`src/rtl/random_pulse_generator.sv`:
```
// Pseudo-random pulse generator: a 6-bit countdown reloaded from a rate code
// plus LFSR jitter, with a rotary-encoder-driven rate register as an alternate rate source.
module random_pulse_generator #(
  parameter logic [15:0] LFSR_SEED      = 16'hACE1,
  parameter logic [3:0]  ENC_RESET_RATE = 4'd8
) (
  input  logic       clk,
  input  logic       rst,
  input  logic       ena,
  input  logic [7:0] ui_in,
  output logic [7:0] uo_out,
  input  logic [7:0] uio_in,
  output logic [7:0] uio_out,
  output logic [7:0] uio_oe
);

  logic [15:0] lfsr_q, lfsr_d;
  logic [5:0]  countdown_q, countdown_d;
  logic        pulse_q, pulse_d;
  logic        toggle_q, toggle_d;
  logic [5:0]  count_q, count_d;
  logic [3:0]  enc_rate_q, enc_rate_d;
  logic        a_meta_q, a_sync_q, a_prev_q;
  logic        b_meta_q, b_sync_q;
  logic [3:0]  rate;
  logic        a_rise;

  // Tile enable, bidirectional inputs and ui_in[7] carry no function.
  logic unused_inputs;
  assign unused_inputs = &{1'b0, ena, uio_in, ui_in[7]};

  always_comb begin
    rate   = ui_in[6] ? enc_rate_q : ui_in[3:0];
    lfsr_d = {1'b0, lfsr_q[15:1]} ^ (lfsr_q[0] ? 16'hB400 : 16'h0000);

    countdown_d = countdown_q - 6'd1;
    pulse_d     = 1'b0;
    count_d     = count_q;
    toggle_d    = toggle_q;
    // Reload uses the pre-advance LFSR; max value 30 + 7 fits in 6 bits.
    if (countdown_q == 6'd0) begin
      countdown_d = {1'b0, 4'd15 - rate, 1'b0} + {3'b000, lfsr_q[2:0]};
      pulse_d     = 1'b1;
      count_d     = count_q + 6'd1;
      toggle_d    = ~toggle_q;
    end

    a_rise     = a_sync_q & ~a_prev_q;
    enc_rate_d = enc_rate_q;
    if (a_rise) begin
      if (!b_sync_q) begin
        if (enc_rate_q != 4'd15) enc_rate_d = enc_rate_q + 4'd1;
      end else begin
        if (enc_rate_q != 4'd0) enc_rate_d = enc_rate_q - 4'd1;
      end
    end
  end

  always_ff @(posedge clk) begin
    if (rst) begin
      lfsr_q      <= LFSR_SEED;
      countdown_q <= 6'd31;
      pulse_q     <= 1'b0;
      toggle_q    <= 1'b0;
      count_q     <= 6'd0;
      enc_rate_q  <= ENC_RESET_RATE;
      a_meta_q    <= 1'b0;
      a_sync_q    <= 1'b0;
      a_prev_q    <= 1'b0;
      b_meta_q    <= 1'b0;
      b_sync_q    <= 1'b0;
    end else begin
      lfsr_q      <= lfsr_d;
      countdown_q <= countdown_d;
      pulse_q     <= pulse_d;
      toggle_q    <= toggle_d;
      count_q     <= count_d;
      enc_rate_q  <= enc_rate_d;
      a_meta_q    <= ui_in[4];
      a_sync_q    <= a_meta_q;
      a_prev_q    <= a_sync_q;
      b_meta_q    <= ui_in[5];
      b_sync_q    <= b_meta_q;
    end
  end

  assign uo_out  = {count_q, toggle_q, pulse_q};
  assign uio_out = lfsr_q[7:0];
  assign uio_oe  = 8'hFF;

endmodule

```
`config.mk`:
```
export PLATFORM = asap7
export DESIGN_NAME = random_pulse_generator
export DESIGN_NICKNAME = d
export VERILOG_FILES = /design/src/rtl/random_pulse_generator.sv
export SDC_FILE = /design/constraint.sdc
export NUM_CORES = 1
export LEC_CHECK = 0
export ABC_AREA = 1
export BUFFER_PORTS_ARGS = -buffer_cell BUFx2_ASAP7_75t_R
export CELL_PAD_IN_SITES_DETAIL_PLACEMENT = 1
export CELL_PAD_IN_SITES_GLOBAL_PLACEMENT = 1
export CORE_ASPECT_RATIO = 0.7
export CORE_MARGIN = 1.2
export CORE_UTILIZATION = 36
export CORNER = BC
export DETAILED_ROUTE_END_ITERATION = 8
export HOLD_SLACK_MARGIN = 2.0
export PLACE_DENSITY_LB_ADDON = 0.15
export RECOVER_POWER = 100
export REMOVE_ABC_BUFFERS = 1
export SETUP_SLACK_MARGIN = 20.0
export SYNTH_ARGS = -nofsm -noshare
export SYNTH_HDL_FRONTEND = slang
export SYNTH_SLANG_ARGS = --single-unit
```
`constraint.sdc`:
```
# times in ps, capacitances in fF
create_clock -name clk -period 430 [get_ports clk]
set_clock_uncertainty 20 [all_clocks]
set_input_delay 86 -clock clk [delete_from_list [all_inputs] [get_ports clk]]
set_output_delay 86 -clock clk [all_outputs]
set_load 10 [all_outputs]
```
### After elaboration in Yosys (flattened, before gate mapping)

Index checks and enable logic that the tools add are counted.
W data, S select, Z words.

* memory bits (read-only): 0
* memories kept: 0
* memory bits (writable): 0
* bits in registers: 39
* word-level logic and storage cells: 34
* latch bits: 0
* output and inout bits: 24

* reductions and logical operators: 4
* multipliers: 0
* shift-type cells: 0
* divide/modulo/power cells: 0
* equal/unequal tests: 2
* add/sub/neg operators: 6
* multiplexer cells: 7
* order comparisons: 0
* bitwise gates (word level): 4

Operator list (count)
* $mux W16: 1
* $mux W4: 4
* $xor A15 B16 Y16: 1
* $add A5 B3 Y6: 1
* $add A6 B1 Y6 const B: 1
* $logic_not A6 Y1: 1
* $mux W6: 1
* $sub A6 B1 Y6 const B: 1
* $add A4 B1 Y4 const B: 1
* $ne A4 B4 Y1 const B: 1
* $reduce_bool A4 Y1: 1
* $sub A4 B1 Y4 const B: 1
* $sub A4 B4 Y4 const A: 1
* $reduce_and A3 Y1: 1
* $ne A2 B1 Y1 const B: 1
* $not A1 Y1: 2
* $reduce_bool A2 Y1: 1
* $and A1 B1 Y1: 1
* $mux W1: 1

### Logic depth before layout (Yosys ltp)

Gate-level depths: netlist of run 1.

* depth in word-level cells: 4
* gate-level depth with buffers: 9
* gate-level depth less buffers: 8

### Worst setup path before layout of run 1

OpenSTA, ideal clock, no wires.

* path type: input port to flip-flop
* start: in ui_in[6]
* end: reg countdown_q[3]
* cell stages on the path: 9
* buffers on the path: 1
* library setup time: 15.2 ps
* required time: 394.8 ps
* arrival: 221.4 ps
* slack: 173.4 ps
* path through: BUFx2 NOR2x1 AO21x1 NAND2x1 FAx1 INVx1 AND2x2 OAI21x1 NAND2x2

* word-level cells in the longest chain between the ends: 4

RTL lines
* start, declared: line 10 `input logic [7:0] ui_in,`
* $mux W4: line 33 `rate = ui_in[6] ? enc_rate_q : ui_in[3:0];`
* $sub A4 B4 Y4: line 42 `countdown_d = {1'b0, 4'd15 - rate, 1'b0} + {3'b000, lfsr_q[2:0]};`
* $add A5 B3 Y6: line 42
* $mux W6: line 41 `if (countdown_q == 6'd0) begin`
* end signal, assigned: line 74 `countdown_q <= countdown_d;`
* end, declared: line 18 `logic [5:0] countdown_q, countdown_d;`

No other way between the ends.
A chain may end at the register's enable or synchronous reset.

### Worst setup path in the final report of run 1

* start: reg lfsr_q[0]
* end: out uio_out[0]

RTL lines
* start, declared: line 17 `logic [15:0] lfsr_q, lfsr_d;`
* start signal, assigned: line 73 `lfsr_q <= lfsr_d;`
* end, declared: line 13 `output logic [7:0] uio_out,`

No word-level cell between the ends.

==> Implementation_results.wiki, run 1 <==
{| class="wikitable"
! Metric !! Value
|-
| Number of cells on the worst reg-to-reg path || 5
|-
| WHS Path Cells || 1
|-
| DRC viols || 0
|-
| Cell type contributing the most total cell area after synthesis || DFFHQNx1_ASAP7_75t_R
|-
| Delay of the slowest cell on the worst path || approximately 54 ps
|-
| Starting density of the core || a little under two fifths
|-
| Core region area || roughly 78 um^2
|-
| PwrDens || 9460 mW/mm^2
|-
| Unrepaired setup endpoints after global routing || no
|-
| Clock sink count || 39
|-
| Resized cells post-CTS || 0
|-
| # H-tree levels || 2
|-
| CP cell instances || INVx1, BUFx2
|-
| Die Wd || around 13 um
|-
| Total power || between 300 and 400 uW
|-
| Synthesized flop and latch total || 39
|-
| Slew of the pin with the lowest slew margin || 142 ps
|-
| Critical path start-end classification || reg2out
|-
| Number of setup buffers added after CTS || 0
|-
| CP startpoint kind || flip-flop
|-
| Final setup fails || 0
|-
| Diode insertion count for antenna repair || 0
|-
| Number of synthesis warnings || 1
|-
| Share of async-settable or async-resettable flops after synthesis || 0%
|-
| Status || finished clean
|-
| Global placer's final weighted congestion || around 0.56
|-
| Main area contributors after synthesis || DFFHQNx1_ASAP7_75t_R, NAND2x1_ASAP7_75t_R, NOR2x1_ASAP7_75t_R
|-
| Peak ir drop on the vdd network || about 3400 uV
|-
| Floorplan row count || 27
|-
| Leakage component of the power || around 0.019 uW
|-
| CP delay by family, top || flip-flops
|-
| Maximum fanout encountered on the critical timing path || 6
|-
| Master cell of the clock root buffer || BUFx4_ASAP7_75t_R
|-
| Worst endpoint data arrival time || about 150 ps
|-
| Post-route minimum period || 257 ps
|-
| Post-route ant nets || 0
|-
| Number of buffers inserted by port buffering || 24
|-
| Wire length of the first global-routing pass || between 700 and 800 um
|-
| Vias in the first global route || around 1600
|-
| Final number of hold-violating endpoints || 0
|-
| Most instantiated cells after synthesis || DFFHQNx1_ASAP7_75t_R, NAND2x1_ASAP7_75t_R, NOR2x1_ASAP7_75t_R
|-
| Utilization of the core after routing || between 40% and 50%
|-
| Sequential cell area in the final layout || 11.4 um^2
|-
| Post-synthesis cell count || roughly 230
|-
| Routed wl M4 || ~26 um
|-
| Max Clk Rate || 3880 MHz
|-
| Normalized max-slew margin || about 56%
|-
| Initial DRC Count || 18
|-
| Area added between synthesis and finish || 10.2%
|-
| Share of synthesized area occupied by flip-flops and latches || between 30% and 40%
|-
| Top FF cell, synth || DFFHQNx1_ASAP7_75t_R
|-
| Total global routing overflow || 0
|-
| Buffer and inverter count on the worst path || 2
|-
| Floorplan die height || approximately 9.9 um
|-
| Synth top area share || roughly two fifths
|-
| Vias per cell || 5.33
|-
| Maximum number of pins on one net before global-route repair || 24
|-
| Post-synthesis cell area || 29.0 um^2
|-
| Clock-pin slew on the worst setup and hold paths || roughly 20 ps
|-
| FILL cells || between 400 and 500
|-
| Most repeated cell in the gate-level netlist after synthesis || DFFHQNx1_ASAP7_75t_R
|-
| M2 wire length || about 210 um
|-
| Crit. End Element || output pin
|-
| Average detailed-routed wire length per instance || ~1.5 um
|-
| Area of the die || ~130 um^2
|-
| M3 WL post-DR || between 150 and 200 um
|-
| Share of final-layout standard cells stronger than drive strength 1 || between 20% and 30%
|-
| Detail Placement HPWL || about 330 um
|-
| Period Utilization, post-route || 59.9%
|-
| Number of slew-limit violations in the final report || 0
|-
| Worst path required time || about 320 ps
|-
| CTS Buf Count || 5
|-
| Worst skew pair latency || approximately 43 ps
|-
| Longest Clk Path Bufs || 2
|-
| I/O pin cnt || 43
|-
| Total GRT Usage || 4.29%
|-
| Count of distinct cell types in the synthesized netlist || 22
|-
| Multi-input combinational cell area || around 14 um^2
|-
| Total wire length after detailed routing || between 400 and 500 um
|-
| MaxCap Viol Count || 0
|-
| Layout Nets || approximately 260
|-
| Number of hold buffers added after CTS || 0
|-
| Hold crit path type || reg2reg
|-
| Total via count in the routed design || between 1500 and 2000
|-
| Drt pass-1 iters || 2
|-
| Total Negative Setup Slacks || 0 ps
|-
| TritonCTS clock tree || done
|-
| Library cell contributing the largest single delay on the critical path || DFFHQNx1_ASAP7_75t_R
|-
| Logic depth of the worst path, buffers included || 2
|-
| Synthesized area per cell || between 0.1 and 0.15 um^2
|}
==> metrics by stage <==
stage	setup WS (ps)	cell area, um^2	hold WS, ps	cells
2_1_floorplan	198	27.2	10.4	206
3_3_place_gp	165	30.6	10.9	285
3_5_place_dp	164	30.6	11.0	285
4_1_cts	171	32.0	11.2	293
5_1_grt	166	31.9	12.4	293
6_report	173	31.9	10.8	293
==> path summary, 6_finish.rpt <==
path,from,end,slack [ps]
worst max-delay path,lfsr_q[0]$_SDFF_PP1_,uio_out[0],173
worst min register to register,lfsr_q[12]$_SDFF_PP0_,lfsr_q[11]$_SDFF_PP1_,11
worst max register to register,countdown_q[0]$_SDFF_PP1_,countdown_q[1]$_SDFF_PP1_,220
worst min-delay path,lfsr_q[12]$_SDFF_PP0_,lfsr_q[11]$_SDFF_PP1_,11
==> registers in the layout (all words and copies together) (netlist names) <==
name	flops
lfsr_q	16
count_q	6
countdown_q	6
enc_rate_q	4
a_meta_q	1
a_prev_q	1
a_sync_q	1
b_meta_q	1
b_sync_q	1
pulse_q	1
toggle_q	1
==> kinds of logic after synthesis <==
| group | after synthesis | share of synthesized area (%) |
|---|---|---|
| buffers and inverters | 57 | 11.7 |
| adders and majority gates | 2 | 1.41 |
| other | 1 | 0.151 |
| and+or+nand+nor | 81 | 27.7 |
| xor gates and xnor gates | 11 | 6.09 |
| DFF | 39 | 39.3 |
| AOI/OAI and AO/OA | 35 | 13.6 |
==> power breakdown <==
| group | switching [uW] | leakage, uW | total (uW) | internal (uW) |
|---|---|---|---|---|
| registers | 6.07 | 0.00596 | 147 | 141 |
| clock network | 53.4 | 0.000980 | 116 | 62.3 |
| logic | 25.4 | 0.0116 | 39.1 | 13.7 |
| total | 84.9 | 0.0185 | 302 | 217 |
==> metal layers <==
layer,GRT usage [%],share of wire (%),up-vias
M1,-,-,674
M2,10.1,50,817
M3,7.45,41,51
M4,2.09,6.1,21
M5,1.43,3.1,0
M6,0,0,0
M7,0,0,-
==> worst reg2reg max path, delay by kind of cell, from the launching register on <==
family             cells  stage delay, ps
AOI/OAI and AO/OA      1              12
DFF                    1              56
and+or+nand+nor        4             114
==> cell type report <==
type / instances / share of cell area (%)
sequential: 39 / 35.6
tie: 8 / 1.10
multi-input combinational: 129 / 44.3
inverter: 30 / 4.11
clock buffer: 6 / 2.97
clock inverter: 2 / 1.23
timing repair buffer: 25 / 5.71
tap: 54 / 4.93
==> cells in the final DEF (no fill, tap or decap), drive strengths merged <==
cell type  instances
OAI21             11
OA21               3
OR4                1
NAND3              6
AO21               7
XOR2              11
AND2               7
AO31               1
NOR2              32
FA                 2
INV               31
AOI21             13
CKINVDC            1
TIEHI              8
BUF               31
DFFHQN            39
NAND2             35
Note: power is estimated with default switching activity, not from simulation.
==> run 2, diff against run 1 <==
clock period = 255 ps   (was 430 ps; I/O delays follow)
==> run 2 against run 1 <==
Net effect: power increased by 53%; via count increased by 0.83%; core utilization decreased by 0.30 points; sequential power increased by 69%; wire length increased by 2.6%.
==> Implementation_results.wiki, run 2 (synthesis results as in run 1) <==
{| class="wikitable"
! Metric !! Value
|-
| Status || finished clean
|-
| Total global routing overflow || 0 (unchanged)
|-
| Flop2flop setup slack || 39 ps (-181 ps)
|-
| Area added between synthesis and finish || 9.42%
|-
| Buffer and inverter count on the worst path || 2 (unchanged)
|-
| Worst path required time || 184 ps (-140 ps)
|-
| CP delay by family, top || flip-flops
|-
| CTS Buf Count || 5 (unchanged)
|-
| Worst skew pair latency || 44 ps (about the same)
|-
| Global placer's final weighted congestion || 0.533 (-4.2%)
|-
| Worst endpoint data arrival time || 153 ps (about the same)
|-
| Top flop regs || lfsr_q (16), count_q (6), countdown_q (6)
|-
| Longest Clk Path Bufs || 2 (unchanged)
|-
| Instance count after placement with tap cells included || 287 (+0.70%)
|-
| Clock-pin slew on the worst setup and hold paths || 22 ps (+2 ps)
|-
| Wire length of the first global-routing pass || 731 um (+1.2%)
|-
| Hold crit path type || reg2reg
|-
| Unrepaired setup endpoints after global routing || no
|-
| Average detailed-routed wire length per instance || 1.47 um (+1.2%)
|-
| Total wire length after detailed routing || 436 um (+2.6%)
|-
| DRC viols || 0 (unchanged)
|-
| Area of the die || 130 um^2 (unchanged)
|-
| Max Clk Rate || around 4500 MHz
|-
| Post-route ant nets || 0 (unchanged)
|-
| Layout Nets || 263 (+1.5%)
|-
| Normalized max-slew margin || 55.5% (-0.20 points)
|-
| Critical path start-end classification || reg2out
|-
| Number of buffers inserted by port buffering || 24 (unchanged)
|-
| Flip-flop count of the largest register, all copies and words added || 16 (unchanged)
|-
| Share of final-layout standard cells stronger than drive strength 1 || 27.2% (+1.2 points)
|-
| Leakage component of the power || 0.0185 uW (-0.28%)
|-
| M4 GRT Util || 2.26% (+0.18 points)
|-
| Slew of the pin with the lowest slew margin || 142 ps (+0.637 ps)
|-
| CP startpoint kind || flip-flop
|-
| Maximum fanout encountered on the critical timing path || 6 (unchanged)
|-
| Most Crowded Layer GR || M2
|-
| I/O pin cnt || 43 (unchanged)
|-
| Clock sink count || 39 (unchanged)
|-
| Starting density of the core || 37.3% (unchanged)
|-
| Core region area || 77.6 um^2 (unchanged)
|-
| TritonCTS clock tree || done
|-
| Register ranked first by flip-flop count || lfsr_q
|-
| Crit. End Element || output pin
|-
| Peak ir drop on the vdd network || 3500 uV (+3.3%)
|-
| CP cell instances || INVx1, BUFx2
|-
| Total power || 463 uW (+53%)
|-
| Drt pass-1 iters || 2 (unchanged)
|-
| Diode insertion count for antenna repair || 0 (unchanged)
|-
| Master cell of the clock root buffer || BUFx4_ASAP7_75t_R
|-
| Floorplan row count || 27 (unchanged)
|-
| Total via count in the routed design || 1576 (+0.83%)
|-
| Library cell contributing the largest single delay on the critical path || DFFHQNx1_ASAP7_75t_R
|-
| Die Wd || 13.1 um (unchanged)
|-
| Total GRT Usage || 4.37% (+0.073 points)
|-
| Top library cells by usage in the layout, fill and taps aside || DFFHQNx1_ASAP7_75t_R, NAND2x1_ASAP7_75t_R, INVx1_ASAP7_75t_R
|-
| Number of setup buffers added after CTS || 0 (unchanged)
|-
| MaxCap Viol Count || 0 (unchanged)
|-
| Filler-free cell count of the finished design || 297 (+1.4%)
|-
| Period Utilization, post-route || a little under 90%
|-
| Detail Placement HPWL || 334 um (+2.5%)
|-
| M2 Resource Use GR || 9.93% (-0.16 points)
|-
| Final setup fails || 0 (unchanged)
|-
| Maximum number of pins on one net before global-route repair || 24 (unchanged)
|-
| # H-tree levels || 2 (unchanged)
|-
| Initial DRC Count || 16 (-2)
|-
| FILL cells || 500 (+1.4%)
|-
| Global routing M3 resource utilization || 7.80% (+0.35 points)
|-
| Floorplan die height || 9.90 um (unchanged)
|-
| Vias in the first global route || 1645 (+2.4%)
|-
| Vias per cell || 5.31 (-0.53%)
|-
| Final number of hold-violating endpoints || 0 (unchanged)
|-
| Delay of the slowest cell on the worst path || 54 ps (about the same)
|-
| PwrDens || 14600 mW/mm^2 (+54%)
|-
| Total Negative Setup Slacks || 0 ps (unchanged)
|-
| Number of slew-limit violations in the final report || 0 (unchanged)
|-
| Post-route minimum period || ~220 ps
|-
| Most common cell after layout, fill and taps aside || DFFHQNx1_ASAP7_75t_R
|}
## run 2: cell count changes in the layout (fill, tap and decap cells not counted)
cell	delta
CKINVDCx5p33_ASAP7_75t_R	-1
BUFx24_ASAP7_75t_R	-1
INVx5_ASAP7_75t_R	+1
BUFx2_ASAP7_75t_R	+3
INVx6_ASAP7_75t_R	+1
BUFx3_ASAP7_75t_R	+1
## run 2: per-layer routing
layer  vias to the layer above  wire length (um)
M1                         682                 -
M2                         828               209
M3                          46               182
M4                          20                29
M5                           0                14
M6                           0                 0
M7                           -                 0
## run 2: final cells by class
cell class	count	area (um^2)	share of cell area, %
tie cells	8	0.350	1.10
multi-input cells	129	14.1	44.6
clock inverters	3	0.292	0.920
flip-flops and latches	39	11.4	35.9
inverters	30	1.31	4.14
repair buffers	29	2.13	6.72
well taps	54	1.57	4.97
clock buffers	5	0.510	1.61
## run 2: where the power goes
group | switching (uW) | total, uW | internal [uW]
Sequential | 9.63 | 248 | 238
Combinational | 43.6 | 67.6 | 24.0
Clock | 91.0 | 147 | 56.4
## run 2: through the flow
stage | setup WS [ps] | area [um^2] | utilization [%] | hold WS (ps)
final | 31.3 | 31.7 | 40.9 | 7.41
after global routing | 24.9 | 31.7 | 40.9 | 7.13
after CTS | 30.4 | 31.7 | 40.9 | 8.13
after detailed placement | 23.7 | 30.8 | 39.7 | 11.2
after global placement | 25.4 | 30.8 | 39.7 | 10.5
after floorplan | 45.4 | 27.2 | - | 10.4
## run 2: repair_timing
| action | 4_1_cts | 5_1_grt |
|---|---|---|
| resized for setup | 0 | 0 |
| hold buffers | 2 | 0 |
| hold endpoints to repair | 2 | 0 |
| setup endpoints to repair | 0 | 0 |
## run 2: final timing paths
path,endpoint,startpoint,cells after the start
worst max register to register,count_q[3]$_SDFFE_PP0P_,countdown_q[0]$_SDFF_PP1_,6
worst min-delay path,lfsr_q[7]$_SDFF_PP1_,lfsr_q[8]$_SDFF_PP0_,1
worst min register to register,lfsr_q[7]$_SDFF_PP1_,lfsr_q[8]$_SDFF_PP0_,1
worst max-delay path,uio_out[0],lfsr_q[0]$_SDFF_PP1_,2
## run 2: worst register-to-register path, stage by stage, from the launching register on
cell and delay [ps]:
DFFHQNx1_ASAP7_75t_R 56, NAND3x1_ASAP7_75t_R 27, NOR2x2_ASAP7_75t_R 13, NAND3x1_ASAP7_75t_R 35, BUFx2_ASAP7_75t_R 34, NAND2x1_ASAP7_75t_R 10
AOI21x1_ASAP7_75t_R 9
==> run 3, diff against run 2 <==
GPL_TIMING_DRIVEN = 0   (was unset)
TNS_END_PERCENT = 30   (was unset)
==> run 3 against run 2 <==
Net effect: final cell count shrank 1.0%; sequential power is essentially flat; critical endpoint unchanged; sequential share of layout area grew 0.25 points; largest cell class unchanged; highest routed layer unchanged; design area shrank 0.69%; clock-buffer cell count is the same; wire length shrank 3.9%.
==> Implementation_results.wiki, run 3 (synthesis results as in run 1) <==
{| class="wikitable"
! Metric !! Value
|-
| Status || finished clean
|-
| Slew of the pin with the lowest slew margin || 111 ps (-31.5 ps)
|-
| Vias in the first global route || 1602 (-2.6%)
|-
| Floorplan die height || 9.90 um (unchanged)
|-
| Top flop regs || lfsr_q (16), count_q (6), countdown_q (6)
|-
| Die Wd || 13.1 um (unchanged)
|-
| Number of slew-limit violations in the final report || 0 (unchanged)
|-
| M3 WL post-DR || 167 um (-8.2%)
|-
| Worst slack, placed || -0.275 ps (-23.9 ps)
|-
| CTS Buf Count || 5 (unchanged)
|-
| M2 wire length || 205 um (-1.9%)
|-
| Global placer's final weighted congestion || 0.556 (+4.3%)
|-
| Total wire length after detailed routing || 419 um (-3.9%)
|-
| Post-route minimum period || 223 ps (-0.529 ps)
|-
| Floorplan row count || 27 (unchanged)
|-
| FILL cells || 495 (-1.0%)
|-
| Worst endpoint data arrival time || 152 ps (about the same)
|-
| Vias per cell || 5.25 (-1.1%)
|-
| Initial DRC Count || 22 (+6)
|-
| Normalized max-slew margin || 65.3% (+9.8 points)
|-
| CP startpoint kind || flip-flop
|-
| Resized cells post-CTS || 0 (unchanged)
|-
| Instance area at placement || 30.5 um^2 (-0.85%)
|-
| Average detailed-routed wire length per instance || 1.43 um (-2.9%)
|-
| Number of buffers inserted by port buffering || 24 (unchanged)
|-
| Routed wl M4 || 28 um (-3.4%)
|-
| Total via count in the routed design || 1543 (-2.1%)
|-
| Drt pass-1 iters || 3 (+1)
|-
| Worst skew pair latency || 44 ps (about the same)
|-
| Sequential cell area in the final layout || 11.4 um^2 (unchanged)
|-
| Most common cell after layout, fill and taps aside || DFFHQNx1_ASAP7_75t_R
|-
| Total GRT Usage || 4.32% (-0.046 points)
|-
| Starting density of the core || 37.3% (unchanged)
|-
| Hold path endpoint || a_meta_q$_SDFF_PP0_
|-
| Maximum fanout encountered on the critical timing path || 6 (unchanged)
|-
| Total global routing overflow || 0 (unchanged)
|-
| Detail Placement HPWL || 322 um (-3.7%)
|-
| Critical path start-end classification || reg2out
|-
| Flip-flop count of the largest register, all copies and words added || 16 (unchanged)
|-
| Longest Clk Path Bufs || 2 (unchanged)
|-
| Clock sink count || 39 (unchanged)
|-
| Startpoint of the worst setup timing path || lfsr_q[0]$_SDFF_PP1_
|-
| Core region area || 77.6 um^2 (unchanged)
|-
| TritonCTS clock tree || done
|-
| Launching point of the worst reg2reg path || countdown_q[0]$_SDFF_PP1_
|-
| Peak ir drop on the vdd network || 3400 uV (-2.8%)
|-
| Layout Nets || 260 (-1.1%)
|-
| Final number of hold-violating endpoints || 0 (unchanged)
|-
| # H-tree levels || 2 (unchanged)
|-
| Multi-input combinational cell area || 14.1 um^2 (unchanged)
|-
| Max Clk Rate || 4480 MHz (+0.24%)
|-
| I/O pin cnt || 43 (unchanged)
|-
| Area of the die || 130 um^2 (unchanged)
|-
| Hold crit path type || in2reg
|-
| WHS Path Cells || 3 (+2)
|-
| Register ranked first by flip-flop count || lfsr_q
|-
| Wire length of the first global-routing pass || 735 um (+0.55%)
|-
| Leakage component of the power || 0.0182 uW (-1.4%)
|-
| Startpoint of the worst hold path || ui_in[4]
|-
| Worst path required time || 184 ps (about the same)
|-
| DRC viols || 0 (unchanged)
|-
| Master cell of the clock root buffer || BUFx4_ASAP7_75t_R
|-
| Maximum number of pins on one net before global-route repair || 25 (+4.2%)
|-
| Share of final-layout standard cells stronger than drive strength 1 || 26.7% (-0.49 points)
|-
| Final setup fails || 0 (unchanged)
|-
| Diode insertion count for antenna repair || 0 (unchanged)
|-
| FF-to-FF End || countdown_q[1]$_SDFF_PP1_
|-
| Number of cells on the worst reg-to-reg path || 5 (-1)
|-
| Crit. End Element || output pin
|-
| Flop2flop setup slack || 42 ps (+3 ps)
|-
| Final worst slack || 31.8 ps (+0.529 ps)
|-
| Top library cells by usage in the layout, fill and taps aside || DFFHQNx1_ASAP7_75t_R, NAND2x1_ASAP7_75t_R, INVx1_ASAP7_75t_R, NOR2x1_ASAP7_75t_R, BUFx2_ASAP7_75t_R
|-
| Unrepaired setup endpoints after global routing || no
|-
| Post-route ant nets || 0 (unchanged)
|-
| Post-Layout Inst Area || 31.5 um^2 (-0.69%)
|-
| Clock-pin slew on the worst setup and hold paths || 21 ps (about the same)
|-
| Period Utilization, post-route || 87.5% (-0.21 points)
|-
| Post-route worst hold slack || 8.00 ps (+0.591 ps)
|-
| Area added between synthesis and finish || 8.66%
|-
| MaxCap Viol Count || 0 (unchanged)
|-
| PwrDens || 14700 mW/mm^2 (+0.48%)
|}
run 3: worst max-delay path by stage:
stage                                            to  cells past startpoint
after detailed placement  countdown_q[1]$_SDFF_PP1_                      6
after global routing                     uio_out[0]                      2
final                                    uio_out[0]                      2
after floorplan           countdown_q[3]$_SDFF_PP1_                      7
after CTS                                uio_out[0]                      2
after global placement    countdown_q[1]$_SDFF_PP1_                      6
run 3: metal layers:
metal / vias to the layer above / GRT usage [%] / share of wire (%)
M1: 676 / - / -
M2: 796 / 10.3 / 49
M3: 48 / 7.14 / 40
M4: 23 / 2.23 / 6.7
M5: 0 / 1.56 / 4.3
M6: 0 / 0 / 0
M7: - / 0 / 0
run 3: worst max-delay path, stage by stage (launching register included):
cell                  delay [ps]
DFFHQNx1_ASAP7_75t_R          54
INVx1_ASAP7_75t_R             22
BUFx2_ASAP7_75t_R             30
run 3: timing repair:
item	4_1_cts	5_1_grt
hold buffers	2	0
endpoints found under the setup margin	0	0
endpoints found under the hold margin	2	0
setup buffers	0	0
run 3: final cells by class:
type | count | share of cell area (%)
Multi-Input combinational cell | 129 | 44.9
Sequential cell | 39 | 36.1
Timing Repair Buffer | 26 | 6.02
Tap cell | 54 | 5.00
Inverter | 30 | 4.22
Clock buffer | 5 | 1.62
Tie cell | 8 | 1.11
Clock inverter | 3 | 0.927
run 3: report_power, final:
part           total, uW  leakage [uW]  internal [uW]  switching [uW]
sequential           248       0.00596            238            10.2
combinational       65.9        0.0117           23.1            42.8
clock                147      0.000609           56.3            91.2
run 3: metrics by stage:
stage	TNS [ps]	power (uW)	std cells	utilization (%)
after floorplan	0	309	206	-
after global placement	0	323	284	39.4
after detailed placement	-0.275	323	284	39.4
after CTS	0	467	294	40.6
after global routing	0	477	294	40.6
final	0	462	294	40.6
